$ cat src/rtl/riscv_defs_pkg.sv
// Shared encodings for the MEM stage: access sizes, writeback sources, FSM states
// and the address-offset helpers used by both the request and the response path.
package riscv_defs_pkg;

  localparam logic [1:0] MEM_SIZE_B = 2'b00;
  localparam logic [1:0] MEM_SIZE_H = 2'b01;
  localparam logic [1:0] MEM_SIZE_W = 2'b10;

  localparam logic [1:0] RD_SRC_ALU = 2'b00;
  localparam logic [1:0] RD_SRC_MEM = 2'b01;
  localparam logic [1:0] RD_SRC_PC4 = 2'b10;
  localparam logic [1:0] RD_SRC_IMM = 2'b11;

  typedef enum logic {
    IDLE     = 1'b0,
    WAIT_RSP = 1'b1
  } mem_state_e;

  // Byte lane the access starts on; wider accesses drop the low address bits.
  function automatic logic [1:0] eff_offset(input logic [1:0] size, input logic [1:0] lo);
    case (size)
      MEM_SIZE_B: eff_offset = lo;
      MEM_SIZE_H: eff_offset = {lo[1], 1'b0};
      default:    eff_offset = 2'b00;
    endcase
  endfunction

  function automatic logic is_misaligned(input logic [1:0] size, input logic [1:0] lo);
    case (size)
      MEM_SIZE_B: is_misaligned = 1'b0;
      MEM_SIZE_H: is_misaligned = lo[0];
      default:    is_misaligned = |lo;
    endcase
  endfunction

endpackage

$ cat src/rtl/mem_load_align.sv
// Combinational load aligner: shifts the addressed lane down to bit 0 and
// sign- or zero-extends according to the access size.
module mem_load_align
  import riscv_defs_pkg::*;
(
  input  logic [31:0] i_rdata,
  input  logic [1:0]  i_offset,
  input  logic [1:0]  i_size,
  input  logic        i_sign,
  output logic [31:0] o_data
);

  logic [31:0] w_shift;

  assign w_shift = i_rdata >> {i_offset, 3'b000};

  always_comb begin
    o_data = w_shift;
    case (i_size)
      MEM_SIZE_B: o_data = {{24{i_sign & w_shift[7]}}, w_shift[7:0]};
      MEM_SIZE_H: o_data = {{16{i_sign & w_shift[15]}}, w_shift[15:0]};
      default:    o_data = w_shift;
    endcase
  end

endmodule

$ cat src/rtl/mem_stage.sv
// MEM pipeline stage: req/gnt/rvalid data-memory port, store/load alignment and
// the MEM/WB register. Define MEM_MISALIGN_TRAP_EN to flag misaligned accesses.
module mem_stage
  import riscv_defs_pkg::*;
#(
  parameter int XLEN = 32
) (
  input  logic            clk_i,
  input  logic            rst_i,
  input  logic [XLEN-1:0] EX_ALU_res_i,
  input  logic [4:0]      EX_rd_addr_i,
  input  logic            EX_rd_wr_en_i,
  input  logic [1:0]      EX_rd_src_i,
  input  logic [1:0]      EX_mem_op_size_i,
  input  logic            EX_mem_wr_en_i,
  input  logic            EX_Ld_sgn_i,
  input  logic [XLEN-1:0] EX_read_rs2_i,
  output logic            dmem_req_o,
  output logic            dmem_we_o,
  output logic [XLEN-1:0] dmem_addr_o,
  output logic [3:0]      dmem_be_o,
  output logic [XLEN-1:0] dmem_wdata_o,
  input  logic            dmem_gnt_i,
  input  logic            dmem_rvalid_i,
  input  logic [XLEN-1:0] dmem_rdata_i,
  output logic            MEM_stall_o,
  output logic [4:0]      MEM_rd_addr_o,
  output logic            MEM_rd_wr_en_o,
  output logic [1:0]      MEM_rd_src_o,
  output logic [XLEN-1:0] MEM_ALU_res_o,
  output logic [XLEN-1:0] MEM_load_data_o
`ifdef MEM_MISALIGN_TRAP_EN
  ,
  output logic            MEM_misalign_o
`endif
);

  mem_state_e  r_state, w_state_nxt;
  logic [1:0]  r_ld_off;
  logic [1:0]  r_ld_size;
  logic        r_ld_sgn;

  logic        w_is_load, w_mem_op, w_misalign, w_access;
  logic        w_req, w_done, w_ld_cap, w_ld_done, w_act;
  logic [3:0]  w_be;
  logic [31:0] w_wdata, w_ld_data;

  assign w_is_load = (EX_rd_src_i == RD_SRC_MEM);
  assign w_mem_op  = EX_mem_wr_en_i | w_is_load;
  assign w_act     = ~rst_i;

`ifdef MEM_MISALIGN_TRAP_EN
  assign w_misalign = w_mem_op & is_misaligned(EX_mem_op_size_i, EX_ALU_res_i[1:0]);
`else
  assign w_misalign = 1'b0;
`endif

  assign w_access = w_mem_op & ~w_misalign;

  always_ff @(posedge clk_i or posedge rst_i) begin
    if (rst_i) r_state <= IDLE;
    else       r_state <= w_state_nxt;
  end

  always_comb begin
    w_state_nxt = r_state;
    w_req       = 1'b0;
    w_done      = 1'b0;
    w_ld_cap    = 1'b0;
    case (r_state)
      IDLE: begin
        if (w_access) begin
          w_req = 1'b1;
          if (dmem_gnt_i) begin
            if (EX_mem_wr_en_i) begin
              w_done = 1'b1;
            end else begin
              w_ld_cap    = 1'b1;
              w_state_nxt = WAIT_RSP;
            end
          end
        end
      end
      WAIT_RSP: begin
        if (dmem_rvalid_i) begin
          w_done      = 1'b1;
          w_state_nxt = IDLE;
        end
      end
      default: w_state_nxt = IDLE;
    endcase
  end

  assign w_ld_done = (r_state == WAIT_RSP) & dmem_rvalid_i;

  always_comb begin
    w_be    = 4'b1111;
    w_wdata = EX_read_rs2_i;
    case (EX_mem_op_size_i)
      MEM_SIZE_B: begin
        w_be    = 4'b0001 << EX_ALU_res_i[1:0];
        w_wdata = {4{EX_read_rs2_i[7:0]}};
      end
      MEM_SIZE_H: begin
        w_be    = 4'b0011 << {EX_ALU_res_i[1], 1'b0};
        w_wdata = {2{EX_read_rs2_i[15:0]}};
      end
      default: begin
        w_be    = 4'b1111;
        w_wdata = EX_read_rs2_i;
      end
    endcase
  end

  // Request-side outputs are forced quiet while reset is held.
  assign dmem_req_o   = w_req & w_act;
  assign dmem_we_o    = w_req & EX_mem_wr_en_i & w_act;
  assign dmem_be_o    = (w_req & w_act) ? w_be : 4'b0000;
  assign dmem_addr_o  = {EX_ALU_res_i[31:2], 2'b00};
  assign dmem_wdata_o = w_wdata;
  assign MEM_stall_o  = w_access & ~w_done & w_act;

  always_ff @(posedge clk_i or posedge rst_i) begin
    if (rst_i) begin
      r_ld_off  <= 2'b00;
      r_ld_size <= 2'b00;
      r_ld_sgn  <= 1'b0;
    end else if (w_ld_cap) begin
      r_ld_off  <= eff_offset(EX_mem_op_size_i, EX_ALU_res_i[1:0]);
      r_ld_size <= EX_mem_op_size_i;
      r_ld_sgn  <= EX_Ld_sgn_i;
    end
  end

  mem_load_align u_ld_align (
    .i_rdata  (dmem_rdata_i),
    .i_offset (r_ld_off),
    .i_size   (r_ld_size),
    .i_sign   (r_ld_sgn),
    .o_data   (w_ld_data)
  );

  // MEM/WB register: a stall inserts a bubble by dropping only the write enable.
  always_ff @(posedge clk_i or posedge rst_i) begin
    if (rst_i) begin
      MEM_rd_addr_o   <= '0;
      MEM_rd_wr_en_o  <= 1'b0;
      MEM_rd_src_o    <= '0;
      MEM_ALU_res_o   <= '0;
      MEM_load_data_o <= '0;
    end else if (MEM_stall_o) begin
      MEM_rd_wr_en_o  <= 1'b0;
    end else begin
      MEM_rd_addr_o   <= EX_rd_addr_i;
      MEM_rd_wr_en_o  <= EX_rd_wr_en_i & ~w_misalign;
      MEM_rd_src_o    <= EX_rd_src_i;
      MEM_ALU_res_o   <= EX_ALU_res_i;
      if (w_ld_done) MEM_load_data_o <= w_ld_data;
    end
  end

`ifdef MEM_MISALIGN_TRAP_EN
  always_ff @(posedge clk_i or posedge rst_i) begin
    if (rst_i) MEM_misalign_o <= 1'b0;
    else       MEM_misalign_o <= w_misalign;
  end
`endif

endmodule

$ cat config.mk
export PLATFORM = asap7
export DESIGN_NAME = mem_stage
export DESIGN_NICKNAME = d
export VERILOG_FILES = /design/src/rtl/riscv_defs_pkg.sv /design/src/rtl/mem_load_align.sv /design/src/rtl/mem_stage.sv
export SDC_FILE = /design/constraint.sdc
export NUM_CORES = 1
export LEC_CHECK = 0
export ABC_AREA = 1
export BUFFER_PORTS_ARGS = -buffer_cell BUFx2_ASAP7_75t_R
export CAP_MARGIN = 20
export CORE_ASPECT_RATIO = 1.75
export CORE_MARGIN = 1
export CORE_UTILIZATION = 55
export CORNER = BC
export CTS_BUF_LIST = BUFx4_ASAP7_75t_R
export DETAILED_ROUTE_END_ITERATION = 8
export PLACE_DENSITY = 0.94
export SLEW_MARGIN = 20
export SYNTH_ARGS = -nofsm -noshare
export SYNTH_HDL_FRONTEND = slang
export SYNTH_HIERARCHICAL = 1
export SYNTH_MINIMUM_KEEP_SIZE = 0
export SYNTH_SLANG_ARGS = --single-unit
$ cat constraint.sdc
# times in ps, capacitances in fF
create_clock -name clk_i -period 412 [get_ports clk_i]
set_input_delay 41.2 -clock clk_i [delete_from_list [all_inputs] [get_ports clk_i]]
set_output_delay 41.2 -clock clk_i [all_outputs]
set_load 2 [all_outputs]
==> results of run 1 <==
==> report_power, final <==
group          total (mW)  switching, mW  internal (mW)
logic               0.491          0.284          0.207
registers           0.334         0.0187          0.315
clock network       0.170          0.105         0.0657
total               0.995          0.408          0.587
==> path summary, 6_finish.rpt <==
path,end,slack (ps),cells past startpoint,start
max,MEM_stall_o,92,5,r_state
min,MEM_rd_addr_o[4],2,3,EX_rd_addr_i[4]
max reg2reg,MEM_load_data_o[28],125,9,r_ld_off[0]
min reg2reg,MEM_load_data_o[13],48,2,MEM_load_data_o[13]
max in group asynchronous,MEM_ALU_res_o[27],356,3,rst_i
min in group asynchronous,r_ld_sgn,24,3,rst_i
==> final cells by class <==
class | count | area (um2)
timing repair buffer | 266 | 19.67
clock inverter | 6 | 0.4666
sequential | 78 | 29.57
clock buffer | 10 | 1.021
tie | 80 | 3.499
multi-input combinational | 393 | 42.72
inverter | 105 | 4.709
tap | 120 | 3.499
fill | 785 | 45.31
==> synth_stat cells <==
| master | instances |
|---|---|
| NOR2x2 | 1 |
| TIEHIx1 | 1 |
| AO21x1 | 72 |
| OAI21x1 | 57 |
| NOR3x1 | 2 |
| NOR2x1 | 10 |
| AND2x2 | 42 |
| TIELOx1 | 1 |
| OR4x1 | 1 |
| OA211x2 | 7 |
| AND2x4 | 1 |
| INVx1 | 100 |
| BUFx2 | 64 |
| NAND2x2 | 10 |
| OA21x2 | 8 |
| BUFx12f | 2 |
| OR3x1 | 1 |
| INVx4 | 1 |
| NAND3x2 | 10 |
| INVx3 | 1 |
| BUFx6f | 6 |
| BUFx4f | 2 |
| AOI21x1 | 13 |
| NAND3x1 | 34 |
| NAND2x1 | 81 |
| BUFx3 | 8 |
| INVx2 | 3 |
| AND3x1 | 34 |
| OAI22x1 | 1 |
| AO221x1 | 8 |
| DFFASRHQNx1 | 78 |
==> registers in the layout, indices dropped and copies added (netlist names) <==
name and flops:
MEM_rd_wr_en_o 1, r_ld_off 2, MEM_ALU_res_o 32, MEM_rd_src_o 2, r_ld_size 2, MEM_load_data_o 32
r_ld_sgn 1, r_state 1, MEM_rd_addr_o 5
==> metrics by stage <==
stage	power (mW)	std cells	setup slack, ps	area, um2	hold WS [ps]
2_1_floorplan	0.7000	738	159.8	87.42	40.13
3_3_place_gp	0.8243	1035	141.3	103.2	47.78
3_5_place_dp	0.8303	1035	135.0	103.2	47.89
4_1_cts	0.9964	1052	92.81	104.7	0.4800
5_1_grt	1.028	1058	80.72	105.2	0.3402
6_report	0.9952	1058	91.82	105.2	2.134
==> cell usage in the layout, fill, tap and decap left out <==
cell,Yosys,routed
AO21x1,72,72
OA21x2,8,8
AND2x4,1,1
NAND2x2,10,10
OA211x2,7,7
INVx4,1,3
INVx5,0,1
AO221x1,8,8
OR4x1,1,1
AND2x2,42,42
AOI21x1,13,13
BUFx3,8,4
BUFx4,0,10
OR3x1,1,1
NOR2x2,1,2
BUFx6f,6,3
NAND3x2,10,10
AND3x2,0,1
INVx3,1,2
INVx1,100,100
OAI22x1,1,1
NOR2x1,10,9
DFFASRHQNx1,78,78
NAND3x1,34,34
INVx2,3,5
TIELOx1,1,2
OAI21x1,57,57
BUFx2,64,259
AND3x1,34,33
NAND2x1,81,81
TIEHIx1,1,78
NOR3x1,2,2
==> worst register-to-register path: stages (launching register included) <==
cell and delay [ps]:
DFFASRHQNx1 41, INVx1 25, BUFx3 46, NAND2x1 35
NAND2x1 13, AOI21x1 12, OAI21x1 43, NAND2x1 25
AND3x1 21, AO21x1 14
==> what timing repair did <==
action	4_1_cts	5_1_grt
hold buffers	1	6
setup buffers	0	0
endpoints found under the setup margin	0	0
hold endpoints to repair	1	6
==> cells by family after synthesis <==
kind of cell / after synthesis
DFF: 78
other: 2
buffers and inverters: 187
and+or+nand+nor: 227
AOI/OAI and AO/OA: 166
==> routing by layer <==
layer,global-route usage,vias to the layer above,part of all wire
M1,-,2524,-
M2,0.2386,3522,0.29
M3,0.2482,541,0.51
M4,0.04249,155,0.12
M5,0.05422,0,0.072
M6,0,0,0
M7,0,-,0
==> impl.org, run 1 <==
** Yosys
- Most area-consuming cells after synthesis :: DFFASRHQNx1 35%, NAND2x1 8.4%, OAI21x1 7.9%
- Unique cell type count in the Yosys netlist :: 31
- Cell type with the largest total area after synthesis :: DFFASRHQNx1
- Flip-flop and latch count after synthesis :: 78
- Adder-cell share of the synthesized area :: 0
- The Yosys step of the flow raised 33 warnings.
- For this run, the register share of the synthesized area comes to 0.3520.
- Cell area after synthesis :: 84.01 um2
- Of the post-synthesis cell area, the dominant cell type holds 0.3520.
- Of the total synthesized cell area, the portion taken by XOR and XNOR cells is 0.
- Synthesis produced a netlist whose cell count is 660.
- Area fraction in and, or, nand and nor cells after synthesis :: 0.3004
- The area fraction in compound gates after synthesis was 0.2072.
- Syn_area_per_cell :: 0.1273 um2
- Combinational family with the most area after synthesis :: simple AND/OR/NAND/NOR gates

** CTS
- Clock sink count :: 78
- The root buffer cell chosen for the clock tree is BUFx4.
- Inserted Clock Buffers :: 9
- After clock tree synthesis, the clock-pin slew on the worst setup and hold paths is 19 ps.
- Count of H-tree levels built during CTS :: 3
- Clock tree from TritonCTS :: done
- Clock tree buffer depth :: 2
- After clock tree synthesis, the repair step resized 0 gates.
- The clock reaches the later pin of the worst-skew pair after 47 ps.

** Floorplanning
- After floorplanning, the core was sized to cover 150.5 um2.
- Total Die Area :: 208.1 um2
- In this run the vertical extent of the chip is 18.35 um.
- Number of I/O pins :: 255
- Row generation in the floorplan step produced 60 rows.
- Overall die width :: 11.34 um
- For this configuration, the core starts out at a cell density of 0.5583.

** Layout
- Share of the core filled with cells in the final layout :: 0.6988
- Count of antenna diodes in the layout :: 0
- Of the cells placed in the final design, the portion with a size suffix greater than 1 is 0.3923.
- The area growth from synthesis to layout is 25.16%.
- Layout Nets :: 1,045

** Setup path
- Gate family responsible for the most delay along the worst path :: simple AND/OR/NAND/NOR gates
- STA classifies the critical path endpoint as an output port.
- CP Data Arrival Time :: 279 ps
- Slowest stage delay, CP :: 63 ps
- STA puts the critical path data required time at 371 ps.
- Largest driver fanout on the critical path :: 35
- The number of buffers and inverters on the critical path is 2.
- Kind of start point of the critical path :: flop
- By startpoint and endpoint, the worst setup path is classified as reg -> out.
- Walking the worst path, the cells encountered are INVx2, AOI21x1, NAND2x1, NOR2x1, BUFx2.
- For this design, the slowest cell found on the critical path is DFFASRHQNx1.

** GRT
- Global-route total usage across every layer :: 0.1191
- Wire length of the first global-routing pass :: 3177 um
- Via count of the first global-routing pass :: 6,352
- Pin count of the biggest net entering global routing :: 81
- The total overflow left after global routing is 0.

** STA
- Dividing the final minimum period by the clock period gives 0.7771.
- Number of hold violations in the final report :: 0
- Highest clock rate :: 3123 MHz
- The worst pin sits at a relative slew slack of 0.4421.
- Clock period minus final worst setup slack :: 320.2 ps
- Tightest Pin Transition :: 178.5 ps
- Worst Skew :: 2.622 ps
- The max-slew violation count came to 0.
- Setup TNS after final layout :: 0 ps
- RSZ-0062 raised after global routing :: false
- Final setup fails :: 0

** Drt
- Post-route ant nets :: 0
- Wires add up to 2065 um.
- Detailed-routed wire length on M3 :: 1053 um
- Summed over all nets, wire length on M4 after detailed routing comes to 254 um.
- DRT iter0 DRCs :: 76
- WL M2 :: 609 um
- DRC viols :: 0
- The first detailed-routing pass took 3 iterations.
- Via count :: 6,742
- Vias per inst :: 6.372
- Routed wirelength normalized by instance count :: 1.952 um

** Power
- Worst vdd rail ir drop :: 2.579 mV
- Power per unit of standard cell area :: 9464 nW/um2
- Leakage power :: 52.93 nW

** Placement
- Once detailed placement completed, the half-perimeter wirelength came to 1645 um.
- GP Congestion :: 0.5318
- Port Buf Inserts :: 252

** Outcome
- Outcome :: finished, final reports clean

** Min path
- Hold crit path type :: in -> reg

** Job
- Max-cap violations in this run came to 0.
Note: power is estimated with default switching activity, not from simulation.
==> run 2, diff against run 1 <==
--- a/config.mk
+++ b/config.mk
@@ -10,11 +10,11 @@
 export CAP_MARGIN = 20
 export CORE_ASPECT_RATIO = 1.75
 export CORE_MARGIN = 1
-export CORE_UTILIZATION = 55
+export CORE_UTILIZATION = 47
 export CORNER = BC
 export CTS_BUF_LIST = BUFx4_ASAP7_75t_R
 export DETAILED_ROUTE_END_ITERATION = 8
-export PLACE_DENSITY = 0.94
+export PLACE_DENSITY = 0.86
 export SLEW_MARGIN = 20
 export SYNTH_ARGS = -nofsm -noshare
 export SYNTH_HDL_FRONTEND = slang
==> constraint.sdc (replaced) <==
# times in ps, capacitances in fF
create_clock -name clk_i -period 275 [get_ports clk_i]
set_input_delay 27.5 -clock clk_i [delete_from_list [all_inputs] [get_ports clk_i]]
set_output_delay 27.5 -clock clk_i [all_outputs]
set_load 2 [all_outputs]
==> impl.org, run 2 (same netlist as run 1, synthesis figures left out) <==
** Layout
- After the last flow step, the layout net total stands at 1,116.
- Summing all flip-flop and latch instances after layout gives 29.57 um2.
- Area of the multi-input gates :: 42.72 um2
- Registers with the highest flip-flop counts :: MEM_ALU_res_o: 32 flops, MEM_load_data_o: 32 flops, MEM_rd_addr_o: 5 flops
- The library cell used most frequently in the layout, excluding fill and tap cells, is BUFx2.
- The repair_antennas step left the layout with diodes totalling 0.
- Fraction of final layout cells sized beyond drive strength 1 :: 0.4351
- Counting the fill cells in the layout gives 864.
- The top cell types in the final layout, fill and taps aside, are 321 x BUFx2, 100 x INVx1, 81 x NAND2x1.
- The finished layout holds 1,139 standard cells, fillers aside.
- Relative to the synthesized area, the layout overhead comes to 31.90%.

** Drt
- DRT iter0 DRCs :: 254
- Before antenna repair, the detailed router went through 4 iterations.
- Via count :: 7,025
- After detailed routing, the total wire length is 2143 um.
- DRC viols :: 0
- In the routed layout, each cell is associated on average with a via count of 6.168.
- Dividing the detail-routed wire length by the instance count gives 1.881 um.
- Post-route ant nets :: 0

** CTS
- Clock tree from TritonCTS :: done
- In this run the deepest clock path goes through 2 buffers.
- Count of H-tree levels built during CTS :: 3
- After clock tree synthesis, the clock-pin slew on the worst setup and hold paths is 20 ps.
- In this run, CTS created clock tree buffers numbering 9.
- The clock reaches the later pin of the worst-skew pair after 48 ps.
- Root Buffer :: BUFx4
- Clock sink count :: 78

** Placement
- GP Congestion :: 0.5682
- Dpl cells :: 1,054
- HPWL reported at the end of detailed placement :: 1619 um
- Port Buf Inserts :: 252

** Job
- The tool flagged a number of max-cap violations equal to 0.

** Setup path
- Largest driver fanout on the critical path :: 16
- Crit path kind :: reg -> reg
- The worst setup path is launched from a flop.
- CP Data Arrival Time :: 281 ps
- Required time of the critical path :: 310 ps
- Endpoint class of the critical path :: flop

** Floorplanning
- Height of the die :: 19.69 um
- After floorplanning, the core was sized to cover 176.3 um2.
- The die covers 238.3 um2.
- The initial utilization of the core area, before any placement, comes to 0.4766.
- Number of I/O pins :: 255
- Overall die width :: 12.11 um
- Number of core rows :: 65

** STA
- Final setup fails :: 0
- Worst Skew :: 3.483 ps
- The final hold violation count is 0.
- Hold timing on the final database bottoms out at a slack of 1.872 ps.
- Adding up every negative setup slack in the final design gives 0 ps.
- RSZ-0062 raised after global routing :: false
- Relative max-transition margin :: 0.5811
- Dividing the final minimum period by the clock period gives 0.8947.
- Clock period minus final worst setup slack :: 246.0 ps
- Static timing analysis puts the maximum clock frequency at 4065 MHz.
- For the pin with the worst max-slew slack, the measured transition is 134.0 ps.
- Final Max Slew Viols :: 0

** Power
- Dividing total power by cell area gives a power density of 13,800 nW/um2.
- IR analysis of the VDD net gives a maximum drop of 4.221 mV.
- In this run the static leakage power is 56.48 nW.

** GRT
- After global routing the overflow that remains totals 0.
- Via count of the first global-routing pass :: 6,775
- The first global-routing pass estimated 3337 um of wire.
- Entering global routing, the biggest net connects 81 pins.
- In the global route stage, overall resource usage came out at 0.1082.

** Min path
- The path class of the tightest hold or removal check is in -> reg.

** Outcome
- Outcome :: finished, final reports clean
[run 2: changes by cell type in the layout (fill, tap and decap cells not counted), sizes merged]
cell,change
BUF,+72
INV,-1
[run 2: report_power, final]
part	switching (mW)	internal (mW)	total, mW
sequential	0.0279	0.472	0.500
combinational	0.435	0.328	0.764
clock	0.159	0.106	0.265
[run 2: layer usage]
| layer | routed length, um | part of all wire | global-route usage |
|---|---|---|---|
| M2 | 665 | 0.31 | 0.2105 |
| M3 | 1108 | 0.52 | 0.2367 |
| M4 | 219 | 0.10 | 0.03356 |
| M5 | 149 | 0.070 | 0.04467 |
| M6 | 0 | 0 | 0 |
| M7 | 0 | 0 | 0 |
[run 2: repair_timing]
item | 4_1_cts | 5_1_grt
resized for setup | 0 | 0
endpoints found under the hold margin | 42 | 1
setup buffers | 0 | 0
hold buffers | 68 | 1
endpoints found under the setup margin | 0 | 0
[run 2: final timing paths]
| check | from | to | slack, ps | cells past startpoint |
|---|---|---|---|---|
| max | r_ld_off[0] | MEM_load_data_o[28] | 29 | 9 |
| min | EX_ALU_res_i[10] | MEM_ALU_res_o[10] | 2 | 4 |
| max reg2reg | r_ld_off[0] | MEM_load_data_o[28] | 29 | 9 |
| min reg2reg | MEM_load_data_o[8] | MEM_load_data_o[8] | 48 | 2 |
| max in group asynchronous | rst_i | MEM_load_data_o[25] | 229 | 3 |
| min in group asynchronous | rst_i | MEM_ALU_res_o[1] | 7 | 3 |
[run 2: critical path: stages, from the launching register on]
cell and delay, ps:
DFFASRHQNx1 41, INVx1 33, INVx1 19, AOI21x1 11, NAND2x1 12, AOI21x1 12, OAI21x1 44, NAND2x1 20
AND3x1 20, AO21x1 12
[run 2: area by class of cell]
| class | instances | share of cell area |
|---|---|---|
| multi-input combinational | 393 | 0.3855 |
| timing repair buffer | 337 | 0.2254 |
| clock buffer | 11 | 0.01013 |
| sequential | 78 | 0.2668 |
| clock inverter | 5 | 0.003816 |
| tap | 130 | 0.03421 |
| inverter | 105 | 0.04250 |
| tie | 80 | 0.03158 |
[run 2: metrics by stage]
stage / area (um2) / power (mW) / setup slack, ps / util
floorplan: 87.42 / 1.049 / 36.52 / -
global placement: 104.2 / 1.244 / 40.21 / 0.5913
detailed placement: 104.2 / 1.251 / 36.70 / 0.5913
CTS: 110.7 / 1.530 / 27.44 / 0.6282
global route: 110.8 / 1.579 / 20.47 / 0.6286
finish: 110.8 / 1.529 / 28.97 / 0.6286
